The PDK used here is ASAP7 with modified .lib files: the timing, capacitance and power values were changed, while the .lef, .gds and wire RC files are unchanged. All results below are for the modified .lib, and differ from what the original PDK gives.

<file path="config.mk">
export PLATFORM = asap7
export DESIGN_NAME = ad_scan_scheduler
export DESIGN_NICKNAME = d
export VERILOG_FILES = /design/src/rtl/ad_scan_scheduler.sv
export SDC_FILE = /design/constraint.sdc
export NUM_CORES = 1
export LEC_CHECK = 0
export BUFFER_PORTS_ARGS = -buffer_cell BUFx3_ASAP7_75t_R
export CAP_MARGIN = 0
export CORE_MARGIN = 1.5
export CORE_UTILIZATION = 50
export CORNER = WC
export CTS_BUF_LIST = BUFx16f_ASAP7_75t_R
export DETAILED_ROUTE_END_ITERATION = 7
export GPL_ROUTABILITY_DRIVEN = 0
export MAX_ROUTING_LAYER = M5
export PLACE_DENSITY = 0.7
export REMOVE_ABC_BUFFERS = 1
export SLEW_MARGIN = 20
export SYNTH_ARGS = -nofsm -noshare
export SYNTH_HDL_FRONTEND = slang
export SYNTH_SLANG_ARGS = --single-unit
export WC_NLDM_LIB_FILES = /design/modified/asap7sc7p5t_AO_RVT_SS_nldm_211120.lib /design/modified/asap7sc7p5t_INVBUF_RVT_SS_nldm_220122.lib /design/modified/asap7sc7p5t_OA_RVT_SS_nldm_211120.lib /design/modified/asap7sc7p5t_SIMPLE_RVT_SS_nldm_211120.lib /design/modified/asap7sc7p5t_SEQ_RVT_SS_nldm_220123.lib
</file>
<file path="constraint.sdc">
# times in ps, capacitances in fF
create_clock -name sys_clk -period 1120 [get_ports sys_clk]
set_input_delay 280 -clock sys_clk [delete_from_list [all_inputs] [get_ports sys_clk]]
set_output_delay 280 -clock sys_clk [all_outputs]
set_load 2 [all_outputs]
</file>
<file path="src/rtl/ad_scan_scheduler.sv">
// AD7266 scan sequencer: paced conversion starts over an enabled-channel mask,
// read-done wait with timeout, and a small result FIFO on a valid/ready stream.
module ad_scan_scheduler #(
    parameter int DIV_W      = 16,
    parameter int TIMEOUT    = 256,
    parameter int FIFO_DEPTH = 4,
    parameter int MIN_PERIOD = 64
) (
    input  logic             sys_clk,
    input  logic             rst_n,
    input  logic             enable,
    input  logic [DIV_W-1:0] period,
    input  logic [5:0]       ch_mask,
    input  logic             clr_err,
    output logic             conv_start,
    output logic [2:0]       ch_sel,
    input  logic             rd_done,
    input  logic [11:0]      res_a,
    input  logic [11:0]      res_b,
    output logic [26:0]      m_data,
    output logic             m_valid,
    input  logic             m_ready,
    output logic             busy,
    output logic             timeout_err,
    output logic             overflow
);
    localparam int AW = $clog2(FIFO_DEPTH);
    localparam int TW = $clog2(TIMEOUT + 1);

    typedef enum logic [2:0] {IDLE, WAIT_TICK, START, WAIT_DONE, STORE} state_t;

    state_t           state;
    logic [DIV_W-1:0] per_cnt;
    logic [DIV_W-1:0] eff_period;
    logic [DIV_W-1:0] eff_next;
    logic             tick;
    logic             tick_pend;
    logic [TW-1:0]    to_cnt;
    logic [26:0]      cap;

    logic [26:0]      mem [FIFO_DEPTH];
    logic [AW-1:0]    wr_ptr;
    logic [AW-1:0]    rd_ptr;
    logic [AW:0]      count;
    logic [AW:0]      count_next;
    logic             push;
    logic             pop;
    logic             full;
    logic             push_ok;

    function automatic logic [2:0] lowest_ch(input logic [5:0] m);
        lowest_ch = 3'd0;
        for (int i = 5; i >= 0; i--)
            if (m[i]) lowest_ch = 3'(i);
    endfunction

    // Nearest set bit above cur, wrapping; searched farthest-first so the nearest wins.
    function automatic logic [2:0] next_ch(input logic [2:0] cur, input logic [5:0] m);
        logic [3:0] c;
        next_ch = cur;
        for (int i = 5; i >= 1; i--) begin
            c = {1'b0, cur} + 4'(i);
            if (c >= 4'd6) c = c - 4'd6;
            if (m[c[2:0]]) next_ch = c[2:0];
        end
    endfunction

    assign eff_next = (period < DIV_W'(MIN_PERIOD)) ? DIV_W'(MIN_PERIOD) : period;
    assign tick     = (state != IDLE) && (per_cnt == eff_period - DIV_W'(1));

    // NOTE: sequential state uses non-blocking assignments so every register
    // samples pre-edge values regardless of statement order.
    always_ff @(posedge sys_clk or negedge rst_n) begin
        if (!rst_n) begin
            per_cnt    <= '0;
            eff_period <= DIV_W'(MIN_PERIOD);
        end else if (state == IDLE || tick) begin
            per_cnt    <= '0;
            eff_period <= eff_next;
        end else begin
            per_cnt <= per_cnt + DIV_W'(1);
        end
    end

    always_ff @(posedge sys_clk or negedge rst_n) begin
        if (!rst_n) begin
            state       <= IDLE;
            ch_sel      <= '0;
            conv_start  <= 1'b0;
            busy        <= 1'b0;
            tick_pend   <= 1'b0;
            to_cnt      <= '0;
            cap         <= '0;
            timeout_err <= 1'b0;
        end else begin
            conv_start <= 1'b0;
            if (clr_err) timeout_err <= 1'b0;
            if (tick)    tick_pend   <= 1'b1;
            case (state)
                IDLE: begin
                    if (enable && ch_mask != '0) begin
                        state     <= WAIT_TICK;
                        ch_sel    <= lowest_ch(ch_mask);
                        tick_pend <= 1'b1;
                        busy      <= 1'b1;
                    end
                end
                WAIT_TICK: begin
                    if (!enable || ch_mask == '0) begin
                        state     <= IDLE;
                        busy      <= 1'b0;
                        tick_pend <= 1'b0;
                    end else if (tick_pend) begin
                        state      <= START;
                        conv_start <= 1'b1;
                        to_cnt     <= '0;
                    end
                end
                START: begin
                    if (!tick) tick_pend <= 1'b0;
                    to_cnt <= to_cnt + TW'(1);
                    state  <= WAIT_DONE;
                end
                WAIT_DONE: begin
                    if (rd_done) begin
                        cap   <= {ch_sel, res_a, res_b};
                        state <= STORE;
                    end else if (to_cnt == TW'(TIMEOUT - 1)) begin
                        timeout_err <= 1'b1;
                        ch_sel      <= next_ch(ch_sel, ch_mask);
                        state       <= WAIT_TICK;
                    end else begin
                        to_cnt <= to_cnt + TW'(1);
                    end
                end
                STORE: begin
                    ch_sel <= next_ch(ch_sel, ch_mask);
                    state  <= WAIT_TICK;
                end
                default: begin
                    state <= IDLE;
                    busy  <= 1'b0;
                end
            endcase
        end
    end

    assign push    = (state == STORE);
    assign pop     = m_valid && m_ready;
    assign full    = (count == (AW+1)'(FIFO_DEPTH));
    assign push_ok = push && (!full || pop);

    // NOTE: every always_comb output is assigned a default first so no latch is inferred.
    always_comb begin
        count_next = count;
        if (push_ok && !pop) count_next = count + (AW+1)'(1);
        if (!push_ok && pop) count_next = count - (AW+1)'(1);
    end

    // NOTE: the storage array is deliberately not reset; m_valid gates m_data instead.
    always_ff @(posedge sys_clk) begin
        if (push_ok) mem[wr_ptr] <= cap;
    end

    always_ff @(posedge sys_clk or negedge rst_n) begin
        if (!rst_n) begin
            wr_ptr   <= '0;
            rd_ptr   <= '0;
            count    <= '0;
            m_valid  <= 1'b0;
            overflow <= 1'b0;
        end else begin
            if (clr_err)                overflow <= 1'b0;
            if (push && full && !pop)   overflow <= 1'b1;
            if (push_ok) wr_ptr <= wr_ptr + AW'(1);
            if (pop)     rd_ptr <= rd_ptr + AW'(1);
            count   <= count_next;
            m_valid <= (count_next != '0);
        end
    end

    assign m_data = m_valid ? mem[rd_ptr] : '0;

endmodule

</file>
<file path="asap7_excerpts/config.mk">
# Excerpt of asap7/config.mk
# The design's config.mk overrides what is set with ?=.
export DONT_USE_CELLS          = *x1p*_ASAP7* *xp*_ASAP7*
export DONT_USE_CELLS          += SDF* ICG*
export IO_PLACER_H             ?= M4
export IO_PLACER_V             ?= M5
export MIN_ROUTING_LAYER       ?= M2
export MIN_CLK_ROUTING_LAYER   ?= M4
export MAX_ROUTING_LAYER       ?= M7
</file>
<file path="asap7_excerpts/tech.lef">
# Excerpt of asap7/lef/asap7_tech_1x_201209.lef
LAYER M2
  TYPE ROUTING ;
  DIRECTION HORIZONTAL ;
  WIDTH 0.018 ;
  PITCH 0.045 0.036 ;
END M2
LAYER M3
  TYPE ROUTING ;
  DIRECTION VERTICAL ;
  PITCH 0.036 ;
  WIDTH 0.018 ;
END M3
LAYER M4
  TYPE ROUTING ;
  DIRECTION HORIZONTAL ;
  PITCH 0.048 ;
  WIDTH 0.024 ;
END M4
LAYER M5
  TYPE ROUTING ;
  DIRECTION VERTICAL ;
  PITCH 0.048 ;
  WIDTH 0.024 ;
END M5
LAYER M6
  TYPE ROUTING ;
  DIRECTION HORIZONTAL ;
  PITCH 0.064 ;
  WIDTH 0.032 ;
END M6
LAYER M7
  TYPE ROUTING ;
  DIRECTION VERTICAL ;
  PITCH 0.064 ;
  WIDTH 0.032 ;
  TYPE ROUTING ;
  DIRECTION VERTICAL ;
END M7
# Excerpt of asap7/lef/asap7sc7p5t_28_R_1x_220121a.lef
SITE asap7sc7p5t
  CLASS CORE ;
  SIZE 0.054 BY 0.270 ;
END asap7sc7p5t
</file>
<file path="asap7_excerpts/setRC.tcl">
# Excerpt of asap7/setRC.tcl
# kohm/um and fF/um, for estimates until the routed wires are extracted.
set_layer_rc -layer M2 -resistance 4.62311E-02 -capacitance 1.84542E-01
set_layer_rc -layer M3 -resistance 3.63251E-02 -capacitance 1.53955E-01
set_layer_rc -layer M4 -resistance 2.03083E-02 -capacitance 1.89434E-01
set_layer_rc -layer M5 -resistance 1.93005E-02 -capacitance 1.71593E-01
set_layer_rc -layer M6 -resistance 1.18619E-02 -capacitance 1.76146E-01
set_layer_rc -layer M7 -resistance 1.25311E-02 -capacitance 1.47030E-01
set_wire_rc -signal -resistance 3.23151E-02 -capacitance 1.73323E-01
set_wire_rc -clock -resistance 5.13971E-02 -capacitance 1.44549E-01
</file>
<file path="asap7_excerpts/modified/cells.lib">
/* modified .lib (not the original values) */
/* An excerpt, not the whole library; the values are the modified ones that the flow read. It holds,
   for a selection of cell families, the type with the most total area after synthesis (run 1). It
   also covers part of the worst setup path after synthesis (run 1). Some of that path's arcs have
   their delay table, with only the index points near the path's slews and loads. Of an arc's
   conditions, only those that set its delay on the path are kept. Further tables are examples, with
   their first few index points only. Units and nominal conditions, the same in each file, are given
   once. Everything else is left out. */
/* /design/modified/asap7sc7p5t_AO_RVT_SS_nldm_211120.lib (modified) */
library (asap7sc7p5t_AO_RVT_SS_nldm_211120) {
  delay_model : table_lookup;
  capacitive_load_unit (1,ff);
  leakage_power_unit : "1pW";
  time_unit : "1ps";
  voltage_unit : "1V";
  nom_voltage : 0.63;
  lu_table_template (delay_template_7x7_x1) {
    variable_1 : input_net_transition;
    variable_2 : total_output_net_capacitance;
  }
  cell (AOI21x1_ASAP7_75t_R) {
    area : 0.11664;
    leakage_power () {
      value : 3183.44;
    }
    pin (Y) {
      direction : output;
      function : "(!A1 * !B) + (!A2 * !B)";
      max_capacitance : 23.04;
      timing () {
        related_pin : "A1";
        timing_sense : negative_unate;
        timing_type : combinational;
        cell_rise (delay_template_7x7_x1) {
          index_1 ("5, 10");
          index_2 ("0.36, 0.72");
          values ( \
            "12.5263, 15.0828", \
            "13.7627, 16.3379" \
          );
        }
      }
    }
    pin (A1) {
      direction : input;
      capacitance : 1.08092;
    }
    pin (A2) {
      direction : input;
      capacitance : 0.92962;
    }
    pin (B) {
      direction : input;
      capacitance : 1.11967;
    }
  }
}
/* /design/modified/asap7sc7p5t_INVBUF_RVT_SS_nldm_220122.lib (modified) */
library (asap7sc7p5t_INVBUF_RVT_SS_nldm_211120) {
  lu_table_template (delay_template_7x7_x1) {
    variable_1 : input_net_transition;
    variable_2 : total_output_net_capacitance;
  }
  cell (BUFx2_ASAP7_75t_R) {
    area : 0.0729;
    leakage_power () {
      value : 1829.32;
    }
    pin (Y) {
      direction : output;
      function : "A";
      max_capacitance : 92.16;
      timing () {
        related_pin : "A";
        timing_sense : positive_unate;
        timing_type : combinational;
        cell_rise (delay_template_7x7_x1) {
          index_1 ("5, 10");
          index_2 ("1.44, 2.88, 5.76");
          values ( \
            "39.5395, 48.1218, 63.7719", \
            "42.6128, 51.2335, 66.7226" \
          );
        }
      }
    }
    pin (A) {
      direction : input;
      capacitance : 0.56728;
    }
  }
  cell (INVx1_ASAP7_75t_R) {
    area : 0.04374;
    leakage_power () {
      value : 1046.59;
    }
    pin (Y) {
      direction : output;
      function : "!A";
      max_capacitance : 46.08;
      timing () {
        related_pin : "A";
        timing_sense : negative_unate;
        timing_type : combinational;
        cell_rise (delay_template_7x7_x1) {
          index_1 ("5, 10, 20");
          index_2 ("0.72, 1.44, 2.88");
          values ( \
            "8.64435, 12.7223, 20.7745", \
            "10.1838, 14.2898, 22.3513", \
            "13.2327, 17.4251, 25.5046" \
          );
        }
      }
    }
    pin (A) {
      direction : input;
      capacitance : 0.677156;
    }
  }
}
/* /design/modified/asap7sc7p5t_OA_RVT_SS_nldm_211120.lib (modified) */
library (asap7sc7p5t_OA_RVT_SS_nldm_211120) {
  lu_table_template (delay_template_7x7_x1) {
    variable_1 : input_net_transition;
    variable_2 : total_output_net_capacitance;
  }
  power_lut_template (power_template_7x7_x1) {
    variable_1 : input_transition_time;
    variable_2 : total_output_net_capacitance;
  }
  cell (OA21x2_ASAP7_75t_R) {
    area : 0.10206;
    leakage_power () {
      value : 4217.7;
    }
    pin (Y) {
      direction : output;
      function : "(A1 * B) + (A2 * B)";
      max_capacitance : 92.16;
      timing () {
        related_pin : "A1";
        timing_sense : positive_unate;
        timing_type : combinational;
        cell_rise (delay_template_7x7_x1) {
          index_1 ("5, 10");
          index_2 ("1.44, 2.88");
          values ( \
            "26.5736, 31.6796", \
            "27.921, 33.034" \
          );
        }
      }
      internal_power () {
        related_pin : "B";
        when : "(!A1 * A2)";
        rise_power (power_template_7x7_x1) {
          index_1 ("5, 10, 20");
          index_2 ("1.44, 2.88");
          values ( \
            "0.173444, 0.181063", \
            "0.171017, 0.178368", \
            "0.166919, 0.173575" \
          );
        }
      }
    }
    pin (A1) {
      direction : input;
      capacitance : 0.507875;
    }
    pin (A2) {
      direction : input;
      capacitance : 0.537495;
    }
    pin (B) {
      direction : input;
      capacitance : 0.526292;
    }
  }
}
/* /design/modified/asap7sc7p5t_SIMPLE_RVT_SS_nldm_211120.lib (modified) */
library (asap7sc7p5t_SIMPLE_RVT_SS_nldm_211120) {
  lu_table_template (delay_template_7x7_x1) {
    variable_1 : input_net_transition;
    variable_2 : total_output_net_capacitance;
  }
  power_lut_template (power_template_7x7_x1) {
    variable_1 : input_transition_time;
    variable_2 : total_output_net_capacitance;
  }
  cell (AND2x2_ASAP7_75t_R) {
    area : 0.08748;
    leakage_power () {
      value : 2755.32;
    }
    pin (Y) {
      direction : output;
      function : "(A * B)";
      max_capacitance : 92.16;
      timing () {
        related_pin : "B";
        timing_sense : positive_unate;
        timing_type : combinational;
        cell_rise (delay_template_7x7_x1) {
          index_1 ("10, 20");
          index_2 ("1.44, 2.88");
          values ( \
            "27.5672, 32.8516", \
            "30.562, 35.8319" \
          );
        }
      }
    }
    pin (A) {
      direction : input;
      capacitance : 0.353522;
    }
    pin (B) {
      direction : input;
      capacitance : 0.387407;
    }
  }
  cell (MAJx2_ASAP7_75t_R) {
    area : 0.13122;
    leakage_power () {
      value : 2448.49;
    }
    pin (Y) {
      direction : output;
      function : "(A * B) + (A * C) + (B * C)";
      max_capacitance : 92.16;
      timing () {
        related_pin : "A";
        timing_sense : positive_unate;
        timing_type : combinational;
        cell_rise (delay_template_7x7_x1) {
          index_1 ("5, 10, 20");
          index_2 ("1.44, 2.88, 5.76");
          values ( \
            "38.3691, 45.4954, 57.8361", \
            "40.2148, 47.3213, 59.677", \
            "44.0833, 51.1742, 63.5064" \
          );
        }
      }
    }
    pin (A) {
      direction : input;
      capacitance : 0.51141;
    }
    pin (B) {
      direction : input;
      capacitance : 0.962532;
    }
    pin (C) {
      direction : input;
      capacitance : 0.812011;
    }
  }
  cell (NAND2x1_ASAP7_75t_R) {
    area : 0.08748;
    leakage_power () {
      value : 1091.29;
    }
    pin (Y) {
      direction : output;
      function : "(!A) + (!B)";
      max_capacitance : 46.08;
      timing () {
        related_pin : "A";
        timing_sense : negative_unate;
        timing_type : combinational;
        cell_rise (delay_template_7x7_x1) {
          index_1 ("5, 10, 20");
          index_2 ("0.72, 1.44, 2.88");
          values ( \
            "16.6058, 21.8713, 32.1804", \
            "18.4298, 23.7405, 34.0924", \
            "22.3544, 27.6329, 37.9851" \
          );
        }
      }
      internal_power () {
        related_pin : "B";
        rise_power (power_template_7x7_x1) {
          index_1 ("5, 10");
          index_2 ("0.72, 1.44, 2.88");
          values ( \
            "0.235348, 0.242709, 0.248064", \
            "0.225682, 0.234899, 0.241283" \
          );
        }
      }
    }
    pin (A) {
      direction : input;
      capacitance : 1.01739;
    }
    pin (B) {
      direction : input;
      capacitance : 1.01689;
    }
  }
  cell (NOR2x1_ASAP7_75t_R) {
    area : 0.08748;
    leakage_power () {
      value : 1230.8;
    }
    pin (Y) {
      direction : output;
      function : "(!A * !B)";
      max_capacitance : 46.08;
      timing () {
        related_pin : "A";
        timing_sense : negative_unate;
        timing_type : combinational;
        cell_rise (delay_template_7x7_x1) {
          index_1 ("5, 10, 20");
          index_2 ("0.72, 1.44, 2.88");
          values ( \
            "17.7098, 23.6154, 35.2977", \
            "19.7825, 25.732, 37.4623", \
            "23.3708, 29.3647, 41.1664" \
          );
        }
      }
    }
    pin (A) {
      direction : input;
      capacitance : 0.78037;
    }
    pin (B) {
      direction : input;
      capacitance : 0.793193;
    }
  }
  cell (OR2x2_ASAP7_75t_R) {
    area : 0.08748;
    pin (Y) {
      direction : output;
      function : "(A) + (B)";
      max_capacitance : 92.16;
      timing () {
        related_pin : "B";
        timing_sense : positive_unate;
        timing_type : combinational;
        cell_fall (delay_template_7x7_x1) {
          index_1 ("40, 80");
          index_2 ("1.44, 2.88");
          values ( \
            "73.8594, 82.3757", \
            "90.0875, 98.985" \
          );
        }
      }
    }
    pin (A) {
      direction : input;
      capacitance : 0.430461;
    }
    pin (B) {
      direction : input;
      capacitance : 0.443007;
    }
  }
  cell (OR3x1_ASAP7_75t_R) {
    area : 0.08748;
    leakage_power () {
      value : 1550.24;
    }
    pin (Y) {
      direction : output;
      function : "(A) + (B) + (C)";
      max_capacitance : 46.08;
      timing () {
        related_pin : "C";
        timing_sense : positive_unate;
        timing_type : combinational;
        cell_fall (delay_template_7x7_x1) {
          index_1 ("40, 80");
          index_2 ("0.72, 1.44, 2.88, 5.76");
          values ( \
            "81.9369, 90.9805, 105.737, 131.188", \
            "91.613, 101.01, 116.125, 141.822" \
          );
        }
      }
    }
    pin (A) {
      direction : input;
      capacitance : 0.499753;
    }
    pin (B) {
      direction : input;
      capacitance : 0.464922;
    }
    pin (C) {
      direction : input;
      capacitance : 0.465396;
    }
  }
  cell (OR4x1_ASAP7_75t_R) {
    area : 0.10206;
    pin (Y) {
      direction : output;
      function : "(A) + (B) + (C) + (D)";
      max_capacitance : 46.08;
      timing () {
        related_pin : "B";
        timing_sense : positive_unate;
        timing_type : combinational;
        cell_fall (delay_template_7x7_x1) {
          index_1 ("40, 80, 160, 320");
          index_2 ("1.44, 2.88, 5.76");
          values ( \
            "109.156, 125.741, 153.193", \
            "122.207, 138.967, 166.455", \
            "141.282, 158.754, 187.278", \
            "173.345, 191.336, 220.865" \
          );
        }
      }
      timing () {
        related_pin : "C";
        timing_sense : positive_unate;
        timing_type : combinational;
        cell_fall (delay_template_7x7_x1) {
          index_1 ("80, 160");
          index_2 ("0.72, 1.44, 2.88");
          values ( \
            "112.445, 122.951, 139.627", \
            "127.024, 138.021, 155.575" \
          );
        }
      }
    }
    pin (A) {
      direction : input;
      capacitance : 0.504129;
    }
    pin (B) {
      direction : input;
      capacitance : 0.463991;
    }
    pin (C) {
      direction : input;
      capacitance : 0.460326;
    }
    pin (D) {
      direction : input;
      capacitance : 0.477701;
    }
  }
  cell (TIEHIx1_ASAP7_75t_R) {
    area : 0.04374;
    leakage_power () {
      value : 2.07648;
    }
    pin (H) {
      direction : output;
      function : "1";
    }
  }
  cell (XNOR2x2_ASAP7_75t_R) {
    area : 0.16038;
    leakage_power () {
      value : 5510.33;
    }
    pin (Y) {
      direction : output;
      function : "(A * B) + (!A * !B)";
      max_capacitance : 92.16;
    }
    pin (A) {
      direction : input;
      capacitance : 0.811972;
    }
    pin (B) {
      direction : input;
      capacitance : 0.772912;
    }
  }
  cell (XOR2x2_ASAP7_75t_R) {
    area : 0.16038;
    pin (Y) {
      direction : output;
      function : "(A * !B) + (!A * B)";
      max_capacitance : 92.16;
      timing () {
        related_pin : "B";
        timing_sense : negative_unate;
        timing_type : combinational;
        when : "A";
        cell_rise (delay_template_7x7_x1) {
          index_1 ("20, 40");
          index_2 ("1.44, 2.88");
          values ( \
            "57.555, 64.0168", \
            "64.728, 71.1719" \
          );
        }
      }
    }
    pin (A) {
      direction : input;
      capacitance : 0.762529;
    }
    pin (B) {
      direction : input;
      capacitance : 0.81104;
    }
  }
}
/* /design/modified/asap7sc7p5t_SEQ_RVT_SS_nldm_220123.lib (modified) */
library (asap7sc7p5t_SEQ_RVT_SS_nldm_220123) {
  lu_table_template (delay_template_7x7) {
    variable_1 : input_net_transition;
    variable_2 : total_output_net_capacitance;
  }
  power_lut_template (passive_power_template_7x1) {
    variable_1 : input_transition_time;
  }
  cell (DFFASRHQNx1_ASAP7_75t_R) {
    area : 0.37908;
    leakage_power () {
      value : 8008.78;
    }
    pin (QN) {
      direction : output;
      function : "IQN";
      max_capacitance : 46.08;
      timing () {
        related_pin : "CLK";
        timing_sense : non_unate;
        timing_type : rising_edge;
        cell_fall (delay_template_7x7) {
          index_1 ("5, 10");
          index_2 ("2.88, 5.76, 11.52");
          values ( \
            "122.595, 146.844, 185.39", \
            "124.785, 149.017, 187.606" \
          );
        }
      }
    }
    pin (CLK) {
      direction : input;
      capacitance : 0.386244;
      internal_power () {
        when : "(!D * !RESETN * !SETN * !QN)";
        rise_power (passive_power_template_7x1) {
          index_1 ("5, 10, 20");
          values ( \
            "0.318402, 0.316044, 0.312309" \
          );
        }
      }
    }
    pin (D) {
      direction : input;
      capacitance : 0.469752;
    }
    pin (RESETN) {
      direction : input;
      capacitance : 0.626582;
    }
    pin (SETN) {
      direction : input;
      capacitance : 0.913505;
    }
    ff (IQN,IQNN) {
      clear : "!SETN";
      clocked_on : "CLK";
      next_state : "!D";
      preset : "!RESETN";
    }
  }
}
</file>
Results with the modified .lib:
After elaboration in Yosys (flattened, before gate mapping)

Memory sizes are Yosys's and may differ from the RTL's.
Index checks and enable logic that the tools add are counted.

Register bits after elaboration: 87
Bits in writable memories: 108
Input bits: 52
Output and inout bits: 35
Word-level logic and storage cells: 197
Memories kept: 1

Memory list:

| memory | words | bits a word | read ports | clocked after Yosys merged registers in | write ports | RTL line | RTL |
|---|---|---|---|---|---|---|---|
| mem    | 4     | 27          | 1          | 0                                       | 1           | 41       | `logic [26:0] mem [FIFO_DEPTH];` |

Add/sub/neg operators: 17
Magnitude comparators: 16
Equality and inequality tests: 18
Muxes and demuxes: 100
Bitwise logic cells: 1
Reductions and logical operators: 29

Operators with widths:

| kind                                                                                | number |
|---|---|
| 3-bit two-way mux                                                                   | 51 |
| 3-bit by 4-bit < comparator with 1-bit output, second input constant                | 10 |
| 9-bit two-way mux                                                                   | 4 |
| 16-bit two-way mux                                                                  | 2 |
| 1-bit binary-select mux with 3-bit select                                           | 10 |
| 1-bit two-way mux                                                                   | 27 |
| 27-bit two-way mux                                                                  | 1 |
| 9-bit case mux with 3 select lines                                                  | 1 |
| 4-bit by 3-bit greater-or-equal comparator with 1-bit output, second input constant | 5 |
| 16-bit by 1-bit adder with 16-bit output, second input constant                     | 1 |
| 16-bit == test                                                                      | 1 |
| 16-bit by 7-bit < comparator with 1-bit output, second input constant               | 1 |
| 16-bit by 1-bit subtractor with 16-bit output, second input constant                | 1 |
| 3-bit case mux with 5 select lines                                                  | 1 |
| 3-bit subtractor, second input constant                                             | 5 |
| 2-bit inequality test, second input constant                                        | 6 |
| 3-bit nonzero test                                                                  | 4 |
| 9-bit by 1-bit adder with 9-bit output, second input constant                       | 1 |
| 9-bit by 8-bit == test with 1-bit output, second input constant                     | 1 |
| 3-bit case mux with 3 select lines                                                  | 1 |
| 3-bit by 2-bit adder with 4-bit output, second input constant                       | 2 |
| 3-bit by 3-bit adder with 4-bit output, second input constant                       | 2 |
| 1-bit logical AND                                                                   | 8 |
| 3-bit by 2-bit == test with 1-bit output, second input constant                     | 2 |
| other kinds (23)                                                                    | 33 |

Logic depth before layout (Yosys ltp)

Gate-level depths: netlist (run 1).

Depth after elaboration: 16
Depth in mapped cells: 10
Depth with buffers taken out: 7

Worst setup path after synthesis (run 1)

Ideal clock, no wire load.

Path type: reg-to-reg
Start: register per_cnt[0]
End: register per_cnt[15]
Library setup time: 39.8 ps
Arrival time: 798.1 ps
Required time: 1,080.2 ps
Path slack: 282.1 ps
Cell stages (with the launch flop): 8
Path buffers: 0
Period minus slack after synthesis: 837.9 ps
Cells stage by stage: DFFASRHQNx1 OR4x1 OR4x1 OR3x1 OR3x1 OR2x2 XOR2x2 AND2x2

Longest elaborated chain between the ends: 4
Elaborated cells between the ends (all ways): 5
Those cells by class: add/sub (1); eq/ne (1); mux (1); reduce/logical (2)

RTL lines:

| item                                                                                             | RTL line | RTL |
|---|---|---|
| start, declared                                                                                  | 33       | `logic [DIV_W-1:0] per_cnt;` |
| start signal, assigned                                                                           | 81       | `per_cnt <= per_cnt + DIV_W'(1);` |
| parallel branches: the longest is 3 deep, another holds 16-bit by 1-bit adder with 16-bit output | --       |  |
| 16-bit two-way mux (*)                                                                           | 77       | `end else if (state == IDLE \|\| tick) begin` |

Mark *: on every way between the ends.
A chain may end at the register's enable or synchronous reset.

Worst setup path in the final report (run 1)

Start: register rd_ptr[0]
End: output port m_data[15]

Longest elaborated chain between the ends: 2

RTL lines:

| item                   | RTL line | RTL |
|---|---|---|
| start, declared        | 43       | `logic [AW-1:0] rd_ptr;` |
| start signal, assigned | 176      | `if (pop) rd_ptr <= rd_ptr + AW'(1);` |
| memory read 4 x 27 bit | --       |  |
| 27-bit two-way mux     | 182      | `assign m_data = m_valid ? mem[rd_ptr] : '0;` |
| end, declared          | 20       | `output logic [26:0] m_data,` |

No other way between the ends.

The excerpt's cells in the synthesized netlist (run 1)

Instances and area:

| cell             | number | total area (um^2) |
|---|---|---|
| DFFASRHQNx1      | 87     | 32.980 |
| NAND2x1          | 133    | 11.635 |
| OA21x2           | 107    | 10.920 |
| AOI21x1          | 56     | 6.532 |
| AND2x2           | 72     | 6.299 |
| BUFx2            | 72     | 5.249 |
| INVx1            | 106    | 4.636 |
| XNOR2x2          | 22     | 3.528 |
| NOR2x1           | 36     | 3.149 |
| OR3x1            | 33     | 2.887 |
| XOR2x2           | 10     | 1.604 |
| OR4x1            | 11     | 1.123 |
| OR2x2            | 11     | 0.962 |
| MAJx2            | 1      | 0.131 |
| TIEHIx1          | 1      | 0.044 |
| other types (24) | 340    | 56.629 |
| total            | 1,098  | 148.308 |

Slew, load and delay along the worst setup path after synthesis (run 1)

Ideal clock, no wire load.

Path type: reg-to-reg
Launch clock arrival: 0.0 ps

Arcs:

| cell        | timing arc | transitions | slew at the input (ps) | fanout | output load (fF) | cell delay (ps) |
|---|---|---|---|---|---|---|
| DFFASRHQNx1 | CLK->QN    | rise->fall  | 0.0                    | 7      | 4.99             | 138.2 |
| OR4x1       | B->Y       | fall->fall  | 94.2                   | 7      | 4.25             | 155.7 |
| OR4x1       | C->Y       | fall->fall  | 95.8                   | 4      | 2.32             | 136.2 |
| OR3x1       | C->Y       | fall->fall  | 65.7                   | 4      | 2.53             | 108.8 |
| OR3x1       | C->Y       | fall->fall  | 61.5                   | 3      | 1.86             | 100.7 |
| OR2x2       | B->Y       | fall->fall  | 51.3                   | 2      | 1.20             | 77.0 |
| XOR2x2      | B->Y       | fall->rise  | 29.5                   | 1      | 0.39             | 56.2 |
| AND2x2      | B->Y       | rise->rise  | 14.2                   | 1      | 0.47             | 25.3 |

Arrival time: 798.1 ps
Required time: 1,080.2 ps
Path slack: 282.1 ps

Results with the modified .lib:
==> key figures, run 1 <==
Global routing
  • Grt ovf: 0
  • First-pass GRT wire length: between 4 and 5 mm
  • Number of global-route vias before repair: between 8,000 and 9,000
  • Largest net degree at the start of global routing: around 110
  • GR Util All Layers: 10.6%

Logic synthesis
  • Largest family of logic cells by synthesized area: compound AO/OA/AOI/OAI gates
  • Synth Warn #: 1
  • Unique cell type count in the Yosys netlist: 39
  • Mapped Avg Cell Area: 0.135 um^2
  • Post-synthesis adder-cell area fraction: 0.0885%
  • Xor/xnor share of the synthesized area: 3.46%
  • Post-synthesis compound-gate area fraction: between 20% and 30%
  • Async S/R FF share, synth: 44.6%
  • Post-synthesis sequential area ratio: 43.5%
  • Synth Register Bits: 195
  • Cells after Synth: 1,098
  • Prevailing post-synth register cell: DFFHQNx1
  • Simple-Gate Fraction of Synth Area: between 20% and 30%
  • Synthesized area: approximately 150 um^2

Routing
  • Initial drt markers: approximately 270
  • Antenna Nets Post-Route: 0
  • M4 routed WL: 186 um
  • Routed M3 length: 1.34 mm
  • Vias: 9,785
  • Vias/cell: 7.10
  • Drt drc: 0
  • Wirelength per Cell: 1.99 um
  • Drt pass-1 iters: 4
  • DRT M2 WL: 1.16 mm
  • DRT Wirelength: approximately 2.7 mm

Worst setup path
  • Critical Path End Type: primary output
  • CP max FO: 38
  • Reg2reg end: eff_period[0]
  • Slowest CP cell: DFFASRHQNx1
  • R2R Setup Slk: 165 ps
  • Critical Path Start Type: flip-flop
  • R2R Path Start: eff_period[2]
  • Crit path launch: rd_ptr[0]
  • Worst-case reg-to-reg path depth: 9
  • Worst EP required: 840 ps
  • Worst setup path endpoint: m_data[15]
  • Worst path cell trace: BUFx10, BUFx16f, NAND2x1, OA211x2, OA21x2, BUFx3
  • WP data arrival: 708 ps
  • Crit path kind: reg -> out
  • Crit path largest cell delay: 142 ps

Timing
  • Unrepaired setup endpoints after global routing: false
  • Max Slew Vio Count: 0
  • Fin crit period: ~990 ps
  • Tcrit/Tclk final: 88.2%
  • Setup Skew: 20.0 ps
  • Fmax achieved: around 1000 MHz
  • Setup_tns: 0 ps
  • Setup violators final: 0
  • Final hold slack: 92.3 ps
  • Final Hold Fails: 0
  • Worst-Margin Slew: 245 ps
  • Max_slew headroom: a little under a quarter

Clock tree
  • Worst-path clk slew: 39 ps
  • CTS Sinks: 195
  • Resized cells post-CTS: 0
  • CTS Buffer Depth: 2
  • CTS tree: built
  • Root buf cell: BUFx16f
  • Cts bufs inserted: 17
  • Postcts setup bufs: 0
  • Clock latency on the worst-skew pair: 158 ps
  • H-tree depth: 4
  • CTS hold repair buffers: 0

Floorplanning
  • Core area: 292 um^2
  • Initial Util: between 50% and 60%
  • Die X: 20.2 um
  • Row Count: 63
  • Height of the chip: 20.2 um
  • # IOs: 87
  • DIE AREA: 409 um^2

Placed design
  • Input/output buffers: 86
  • HPWL after DPL: 1.86 mm
  • Post-DP Area: between 150 and 200 um^2

Hold path
  • Worst hold start: mem[0][20]
  • Worst min path class: reg -> reg

Finish
  • Nets: approximately 1,300
  • Fill cells: 1,524
  • Share of layout cells above drive strength 1: 34.4%
  • Area used by multi-input combinational logic: roughly 73 um^2
  • Fin util: between 50% and 60%
  • Layout Cell Area excl Fill: 170 um^2
  • Area Growth Syn to Fin: 14.8%
  • Diode count: 0
  • Seq. cell area: 64.5 um^2

Status
  • Outcome: completed

Power
  • Pwr/cell area: 6280 nW/um^2
  • Static leakage: between 2000 and 3000 nW
  • Peak supply drop: 2.49 mV

Job
  • Number of max-cap violations: 0
state kept, by name, indices dropped and copies added, names as in the netlist, 2 cells and up:
| register | count |
|---|---|
| ch_sel | 3 |
| rd_ptr | 2 |
| state | 3 |
| wr_ptr | 2 |
| count | 3 |
| eff_period | 16 |
| per_cnt | 16 |
| to_cnt | 9 |
| mem | 108 |
| cap | 27 |
cells by family after synthesis:
family                   count (synthesis)
AO/OA/AOI/OAI                          328
XOR/XNOR                                32
adder cells (fa/ha/maj)                  1
buffers and inverters                  184
flip-flops                             195
other                                    1
AND/OR/NAND/NOR                        357
routing by layer:
| metal | global-route usage, % | share of wire (%) | vias to the layer above |
|---|---|---|---|
| M2 | 20.0 | 42 | 5437 |
| M6 | - | 0 | 0 |
| M1 | - | - | 3877 |
| M4 | 1.79 | 6.8 | 52 |
| M5 | 1.62 | 2.0 | 0 |
| M3 | 16.1 | 49 | 419 |
| M7 | - | 0 | - |
report_power, final:
group          switching [W]  internal (W)  total, W  leakage, nW
clock              0.0000730      0.000136  0.000210          157
combinational       0.000154      0.000267  0.000422         1700
sequential         0.0000637      0.000373  0.000438         1100
area by class of cell:
| cell class | instances | area share, % |
|---|---|---|
| Multi-Input combinational cell | 718 | 43.1 |
| Sequential cell | 195 | 37.9 |
| Timing Repair Buffer | 114 | 6.84 |
| Clock buffer | 17 | 3.20 |
| Inverter | 106 | 2.72 |
| Tie cell | 87 | 2.24 |
| Tap cell | 126 | 2.16 |
| Clock inverter | 15 | 1.88 |
cell usage after synthesis (all sizes together) (3+ instances only):
| master | number | area, um^2 |
|---|---|---|
| NAND2 | 133 | 11.6 |
| DFFHQN | 108 | 31.5 |
| OA21 | 107 | 10.9 |
| INV | 106 | 4.64 |
| DFFASRHQN | 87 | 33.0 |
| BUF | 78 | 5.83 |
| AND2 | 72 | 6.30 |
| AO21 | 62 | 5.42 |
| AOI21 | 56 | 6.53 |
| OA211 | 56 | 6.53 |
| AND3 | 37 | 3.24 |
| NOR2 | 36 | 3.15 |
| OR3 | 33 | 2.89 |
| XNOR2 | 22 | 3.53 |
| OAI21 | 20 | 2.33 |
| OR2 | 13 | 1.20 |
| OR4 | 11 | 1.12 |
| XOR2 | 10 | 1.60 |
| AND4 | 7 | 0.714 |
| AO221 | 6 | 0.875 |
| NAND3 | 6 | 0.962 |
| AO22 | 5 | 0.671 |
| AND5 | 4 | 0.467 |
| AO32 | 4 | 0.467 |
| OR5 | 4 | 0.496 |
| AOI211 | 3 | 0.525 |
| AOI22 | 3 | 0.437 |
| OAI22 | 3 | 0.437 |
cells in the final DEF (no fill, tap or decap), types with 3 or more instances in the layout:
master	Yosys	routed
AND5x1	4	4
NOR2x1	36	36
OA211x2	56	56
AO32x1	4	4
DFFASRHQNx1	87	87
XOR2x2	10	10
AO21x1	62	62
AO22x1	4	4
DFFHQNx1	108	108
OAI21x1	20	20
AND2x2	72	72
AND3x1	37	37
BUFx6f	1	4
AOI211x1	3	3
AOI22x1	3	3
INVx4	0	5
BUFx2	72	6
AO221x1	6	6
AND4x1	7	7
NAND2x1	133	133
CKINVDCx5p33	0	4
INVx1	106	107
AOI21x1	56	56
BUFx5	0	6
BUFx16f	0	19
NAND3x1	6	6
OA21x2	107	107
BUFx3	5	89
BUFx12f	0	4
OR3x1	33	33
XNOR2x2	22	22
OAI22x1	3	3
TIEHIx1	1	87
OR4x1	11	11
OR2x2	11	11
critical path: cells and delay by family (launching register included):
family          cells  cell delay, ps
compound gates      2              84
simple gates        1              24
flops               1             142
buf+inv             3             272
worst min-delay path by stage:
stage / endpoint / slack, ps / depth (start not counted)
6_report: mem[0][20] / 92 / 1
5_1_grt: mem[2][18] / 96 / 1
4_1_cts: mem[0][20] / 93 / 1
3_5_place_dp: mem[0][20] / 93 / 1
3_3_place_gp: mem[0][20] / 92 / 1
2_1_floorplan: overflow / 89 / 1
through the flow:
step | worst slack, ps | std cells | total power, W
2_1_floorplan | -108 | 1106 | 0.000777
3_3_place_gp | 218 | 1331 | 0.000854
3_5_place_dp | 206 | 1340 | 0.000858
4_1_cts | 172 | 1372 | 0.00106
5_1_grt | 109 | 1378 | 0.00110
6_report | 132 | 1378 | 0.00107
(Power assumes the default switching activity.)
==> inputs of run 2 (changes only) <==
--- a/config.mk
+++ b/config.mk
@@ -5,7 +5,7 @@
 export SDC_FILE = /design/constraint.sdc
 export NUM_CORES = 1
 export LEC_CHECK = 0
-export BUFFER_PORTS_ARGS = -buffer_cell BUFx3_ASAP7_75t_R
+export BUFFER_PORTS_ARGS = -buffer_cell BUFx2_ASAP7_75t_R
 export CAP_MARGIN = 0
 export CORE_MARGIN = 1.5
 export CORE_UTILIZATION = 50
Results with the modified .lib:
==> run 2 against run 1 <==
- worst hold slack improved by 1.4 ps
- sequential cell count unchanged
- non-clock buffer count unchanged
- die area unchanged
- routed wire length down 0.77%
- design area decreased by 2.1%
- clock power fell by 6%
- fmax decreased by 0.16%
- sequential share of layout area grew 0.80 points
==> key figures, run 2 (same netlist as run 1, synthesis figures left out) <==
Status
  • Outcome: completed (unchanged)

Timing
  • Unrepaired setup endpoints after global routing: false (unchanged)
  • Max_slew headroom: 27.0% (was 23.3%)
  • Final hold slack: 93.7 ps (was 92.3 ps)
  • Tcrit/Tclk final: 88.4% (was 88.2%)
  • Fin crit period: 990 ps (was 988 ps)
  • Worst-Margin Slew: 234 ps (was 245 ps)
  • Setup violators final: 0 (unchanged)
  • Setup Skew: 14.8 ps (was 20.0 ps)
  • Fmax achieved: 1010 MHz (about the same)
  • Max Slew Vio Count: 0 (unchanged)
  • Setup_tns: 0 ps (unchanged)
  • Final Hold Fails: 0 (unchanged)

Finish
  • Max reg flops: 108 (unchanged)
  • Fill cells: 1,541 (was 1,524)
  • Share of layout cells above drive strength 1: 34.3% (was 34.4%)
  • Commonest cells after routing, fill and taps aside: 133 x NAND2x1, 109 x INVx1, 108 x DFFHQNx1 (was 133 x NAND2x1, 108 x DFFHQNx1, 107 x OA21x2, 107 x INVx1, 89 x BUFx3)
  • Area Growth Syn to Fin: 12.4% (was 14.8%)
  • Fin util: 57.1% (was 58.3%)
  • Leading cell type in the layout, fill and taps excluded: NAND2x1 (unchanged)
  • Nets: 1,291 (unchanged)
  • Reg with most FFs: mem (unchanged)
  • Diode count: 0 (unchanged)
  • Biggest regs: mem: 108 flops, cap: 27 flops (unchanged)

Routing
  • Drt drc: 0 (unchanged)
  • Vias/cell: 7.13 (was 7.10)
  • DRT M2 WL: 1.16 mm (about the same)
  • Antenna Nets Post-Route: 0 (unchanged)
  • Wirelength per Cell: 1.98 um (was 1.99 um)
  • DRT Wirelength: 2.72 mm (was 2.75 mm)
  • Drt pass-1 iters: 3 (was 4)
  • Vias: 9,820 (was 9,785)
  • Routed M3 length: 1.31 mm (was 1.34 mm)
  • Initial drt markers: 250 (was 267)
  • M4 routed WL: 196 um (was 186 um)

Hold path
  • Hold Path Sink: mem[0][20] (unchanged)
  • Worst hold start: mem[0][20] (unchanged)
  • Worst min path class: reg -> reg (unchanged)
  • Hold depth: 1 (unchanged)

Floorplanning
  • Die X: 20.2 um (unchanged)
  • Row Count: 63 (unchanged)
  • # IOs: 87 (unchanged)
  • Height of the chip: 20.2 um (unchanged)
  • Core area: 292 um^2 (unchanged)
  • DIE AREA: 409 um^2 (unchanged)
  • Initial Util: 50.8% (unchanged)

Clock tree
  • CTS Buffer Depth: 2 (unchanged)
  • CTS Sinks: 195 (unchanged)
  • H-tree depth: 4 (unchanged)
  • CTS hold repair buffers: 0 (unchanged)
  • Root buf cell: BUFx16f (unchanged)
  • Cts bufs inserted: 17 (unchanged)
  • CTS tree: built (unchanged)
  • Clock latency on the worst-skew pair: 153 ps (was 158 ps)
  • Worst-path clk slew: 33 ps (was 39 ps)
  • Resized cells post-CTS: 0 (unchanged)
  • Postcts setup bufs: 0 (unchanged)

Worst setup path
  • Buffers & Inverters on Critical Path: 3 (unchanged)
  • R2R Setup Slk: 228 ps (was 165 ps)
  • Worst EP required: 840 ps (about the same)
  • Slowest CP cell: BUFx3 (was DFFASRHQNx1)
  • Reg2reg end: per_cnt[15] (was eff_period[0])
  • Delay-heaviest family, CP: buffers and inverters (unchanged)
  • Critical Path End Type: primary output (unchanged)
  • Worst-case reg-to-reg path depth: 7 (was 9)
  • WP data arrival: 710 ps (was 708 ps)
  • Worst path cell trace: BUFx10, BUFx3, NAND2x1, OA211x2, OA21x2, BUFx2 (was BUFx10, BUFx16f, NAND2x1, OA211x2, OA21x2, BUFx3)
  • CP max FO: 63 (was 38)
  • Critical Path Start Type: flip-flop (unchanged)
  • Crit path kind: reg -> out (unchanged)
  • Crit path largest cell delay: 147 ps (was 142 ps)
  • R2R Path Start: per_cnt[0] (was eff_period[2])

Global routing
  • Largest net degree at the start of global routing: 64 (was 107)
  • GR Util All Layers: 10.6% (about the same)
  • First-pass GRT wire length: 4.35 mm (was 4.40 mm)
  • Number of global-route vias before repair: 8,793 (was 8,952)
  • Grt ovf: 0 (unchanged)

Power
  • Peak supply drop: 2.47 mV (was 2.49 mV)
  • Static leakage: 2890 nW (was 2960 nW)
  • Pwr/cell area: 6250 nW/um^2 (was 6280 nW/um^2)

Placed design
  • HPWL after DPL: 1.87 mm (was 1.86 mm)
  • Input/output buffers: 86 (unchanged)

Job
  • Number of max-cap violations: 0 (unchanged)
==> run 2: cell count changes in the layout (fill, tap and decap cells not counted), moves of 3 or more <==
| cell | delta |
|---|---|
| BUFx2 | +85 |
| BUFx3 | -85 |
| CKINVDCx5p33 | -3 |
| INVx2 | +3 |
| INVx3 | +4 |
| INVx4 | -5 |
==> run 2: report_power, final <==
| part | switching, W | internal, W | leakage (nW) |
|---|---|---|---|
| Combinational | 0.000154 | 0.000252 | 1650 |
| Clock | 0.0000654 | 0.000132 | 142 |
| Sequential | 0.0000629 | 0.000373 | 1100 |
| Total | 0.000282 | 0.000758 | 2890 |
==> run 2: worst max path at each step <==
stage	from	depth (start not counted)	end
floorplan	rd_ptr[0]	2	m_data[0]
global placement	per_cnt[0]	7	per_cnt[15]
detailed placement	per_cnt[0]	7	per_cnt[15]
CTS	rd_ptr[0]	6	m_data[18]
global route	rd_ptr[0]	6	m_data[9]
finish	rd_ptr[0]	6	m_data[12]
==> run 2: layer usage <==
metal	vias to the layer above	GRT usage, %	share of wire (%)
M7	-	-	0
M6	0	-	0
M5	0	1.70	2.1
M4	57	2.04	7.2
M3	425	15.8	48
M2	5461	20.0	43
M1	3877	-	-
==> run 2: final cells by class <==
| class | instances | area, um^2 | share of cell area [%] |
|---|---|---|---|
| tie cells | 87 | 3.81 | 2.28 |
| clock buffers | 17 | 5.45 | 3.27 |
| flip-flops and latches | 195 | 64.5 | 38.7 |
| well taps | 126 | 3.67 | 2.20 |
| multi-input cells | 718 | 73.3 | 44.0 |
| clock inverters | 15 | 1.36 | 0.813 |
| inverters | 106 | 4.64 | 2.78 |
| repair buffers | 114 | 9.99 | 5.99 |
==> run 2: per-stage QoR <==
stage                     instances  total power, W  worst slack (ps)  area, um^2
after floorplan                1106        0.000777              -108         146
after global placement         1332        0.000844               252         158
after detailed placement       1338        0.000849               247         159
after CTS                      1370         0.00104               128         166
after global routing           1378         0.00107              97.8         167
final                          1378         0.00104               130         167
==> inputs of run 3 (changes only) <==
--- a/config.mk
+++ b/config.mk
@@ -10,7 +10,7 @@
 export CORE_MARGIN = 1.5
 export CORE_UTILIZATION = 50
 export CORNER = WC
-export CTS_BUF_LIST = BUFx16f_ASAP7_75t_R
+export CTS_BUF_LIST = BUFx4_ASAP7_75t_R BUFx8_ASAP7_75t_R
 export DETAILED_ROUTE_END_ITERATION = 7
 export GPL_ROUTABILITY_DRIVEN = 0
 export MAX_ROUTING_LAYER = M5
Results with the modified .lib:
==> run 3 against run 2 <==
- design area is 1.5% lower
- critical path depth unchanged
- final cell count fell by 0.15%
- critical endpoint unchanged
- non-clock buffer count shrank 2
- first-iteration DRC count is 20% higher
- global-route usage decreased by 0.066 points
- combinational power is essentially flat
- register-to-register slack lost 2 ps
==> key figures, run 3 (same netlist as run 1, synthesis figures left out) <==
Finish
  • Layout Cell Area excl Fill: 164 um^2 (was 167 um^2)
  • Fin util: 56.2% (was 57.1%)
  • Leading cell type in the layout, fill and taps excluded: NAND2x1 (unchanged)
  • Commonest cells after routing, fill and taps aside: 133 x NAND2x1, 108 x DFFHQNx1, 107 x OA21x2 (was 133 x NAND2x1, 109 x INVx1, 108 x DFFHQNx1)
  • Diode count: 0 (unchanged)
  • Fill cells: 1,560 (was 1,541)
  • Area Growth Syn to Fin: 10.7% (was 12.4%)
  • Max reg flops: 108 (unchanged)
  • Area used by multi-input combinational logic: 73.3 um^2 (unchanged)
  • Nets: 1,289 (was 1,291)
  • Biggest regs: mem: 108 flops, cap: 27 flops (unchanged)
  • Share of layout cells above drive strength 1: 34.4% (was 34.3%)
  • Seq. cell area: 64.5 um^2 (unchanged)
  • Reg with most FFs: mem (unchanged)

Timing
  • Unrepaired setup endpoints after global routing: false (unchanged)
  • Max Slew Vio Count: 0 (unchanged)
  • Fmax achieved: 938 MHz (was 1010 MHz)
  • Tcrit/Tclk final: 95.2% (was 88.4%)
  • Setup_tns: 0 ps (unchanged)
  • Final hold slack: 77.7 ps (was 93.7 ps)
  • Setup Skew: 16.5 ps (was 14.8 ps)
  • Worst-Margin Slew: 236 ps (was 234 ps)
  • Final Hold Fails: 0 (unchanged)
  • Max_slew headroom: 26.3% (was 27.0%)
  • Setup violators final: 0 (unchanged)
  • Fin crit period: 1066 ps (was 990 ps)

Power
  • Pwr/cell area: 5920 nW/um^2 (was 6250 nW/um^2)
  • Sw frac: 28.1% (was 27.1%)
  • PnR Total Power: 0.000972 W (was 0.00104 W)
  • Peak supply drop: 2.37 mV (was 2.47 mV)
  • Static leakage: 2830 nW (was 2890 nW)
  • Proportion of power drawn by the clock network: 13.5% (was 19.0%)
  • Register share of total power: 44.8% (was 41.9%)
  • Int Power: 0.000697 W (was 0.000758 W)
  • Combinational Power Share: 41.6% (was 39.1%)
  • Sw power: 0.000273 W (was 0.000282 W)

Global routing
  • Number of global-route vias before repair: 8,795 (was 8,793)
  • GR Util All Layers: 10.5% (was 10.6%)
  • First-pass GRT wire length: 4.32 mm (was 4.35 mm)
  • Grt ovf: 0 (unchanged)
  • Gr busiest metal: M2 (unchanged)
  • Grt M4 use: 2.26% (was 2.04%)
  • GR Layer Usage M2: 19.8% (was 20.0%)
  • Global Route M3 Usage: 15.6% (was 15.8%)
  • Largest net degree at the start of global routing: 64 (unchanged)

Worst setup path
  • Delay-heaviest family, CP: buffers and inverters (unchanged)
  • Buffers & Inverters on Critical Path: 3 (unchanged)
  • CP max FO: 63 (unchanged)
  • Critical Path Start Type: flip-flop (unchanged)
  • WP data arrival: 786 ps (was 710 ps)
  • Crit path largest cell delay: 148 ps (was 147 ps)
  • Worst EP required: 840 ps (about the same)
  • Critical Path End Type: primary output (unchanged)
  • Crit path kind: reg -> out (unchanged)
  • Slowest CP cell: BUFx3 (unchanged)
  • Worst path cell trace: BUFx10, BUFx3, NAND2x1, OA211x2, OA21x2, BUFx2 (unchanged)

Floorplanning
  • Initial Util: 50.8% (unchanged)
  • Core area: 292 um^2 (unchanged)
  • DIE AREA: 409 um^2 (unchanged)
  • Height of the chip: 20.2 um (unchanged)
  • Die X: 20.2 um (unchanged)
  • # IOs: 87 (unchanged)
  • Row Count: 63 (unchanged)

Clock tree
  • Clock latency on the worst-skew pair: 221 ps (was 153 ps)
  • CTS Buffer Depth: 2 (unchanged)
  • CTS tree: built (unchanged)
  • Worst-path clk slew: 51 ps (was 33 ps)
  • CTS hold repair buffers: 0 (unchanged)
  • Root buf cell: BUFx4 (was BUFx16f)
  • H-tree depth: 4 (unchanged)
  • Cts bufs inserted: 17 (unchanged)
  • CTS Sinks: 195 (unchanged)
  • Resized cells post-CTS: 0 (unchanged)
  • Postcts setup bufs: 0 (unchanged)

Routing
  • DRT Wirelength: 2.70 mm (was 2.72 mm)
  • Vias/cell: 7.12 (was 7.13)
  • Vias: 9,799 (was 9,820)
  • Drt drc: 0 (unchanged)
  • Initial drt markers: 300 (was 250)
  • Drt pass-1 iters: 4 (was 3)
  • Antenna Nets Post-Route: 0 (unchanged)
  • Wirelength per Cell: 1.97 um (was 1.98 um)

Job
  • Number of max-cap violations: 0 (unchanged)

Placed design
  • Input/output buffers: 86 (unchanged)
  • HPWL after DPL: 1.87 mm (unchanged)
  • Post-DP Area: 159 um^2 (unchanged)

Hold path
  • Worst min path class: in -> reg (was reg -> reg)

Status
  • Outcome: completed (unchanged)
-- run 3: final timing paths --
kind                            start            end  slack (ps)  cells after the start
max in group asynchronous       rst_n  eff_period[6]         762                      2
max                         rd_ptr[0]     m_data[12]          54                      6
max reg2reg                per_cnt[0]    per_cnt[15]         227                      7
min in group asynchronous       rst_n      ch_sel[0]          80                      1
min reg2reg                mem[0][20]     mem[0][20]          94                      1
min                           clr_err       overflow          78                      2
-- run 3: power groups by stage --
stage                     combinational [W]  clock, W  sequential (W)
after global routing               0.000424  0.000138        0.000441
after floorplan                    0.000325         0        0.000453
after global placement             0.000398         0        0.000446
final                              0.000405  0.000132        0.000436
after detailed placement           0.000403         0        0.000446
after CTS                          0.000404  0.000133        0.000436
-- run 3: through the flow --
stage	setup WS (ps)	cells
after detailed placement	247	1338
after global routing	7.65	1376
final	54.3	1376
after global placement	252	1332
after floorplan	-108	1106
after CTS	53.1	1370
-- run 3: layout make-up --
class | instances | share of cell area [%]
timing repair buffer | 112 | 5.97
multi-input combinational | 718 | 44.6
clock buffer | 20 | 2.00
inverter | 106 | 2.82
tap | 126 | 2.24
sequential | 195 | 39.3
clock inverter | 12 | 0.746
tie | 87 | 2.32
-- run 3: metal layers --
metal  routed length, um  up-vias
M5                    61        0
M6                     0        0
M2                  1160     5462
M7                     0        -
M4                   196       58
M1                     -     3873
M3                  1290      406
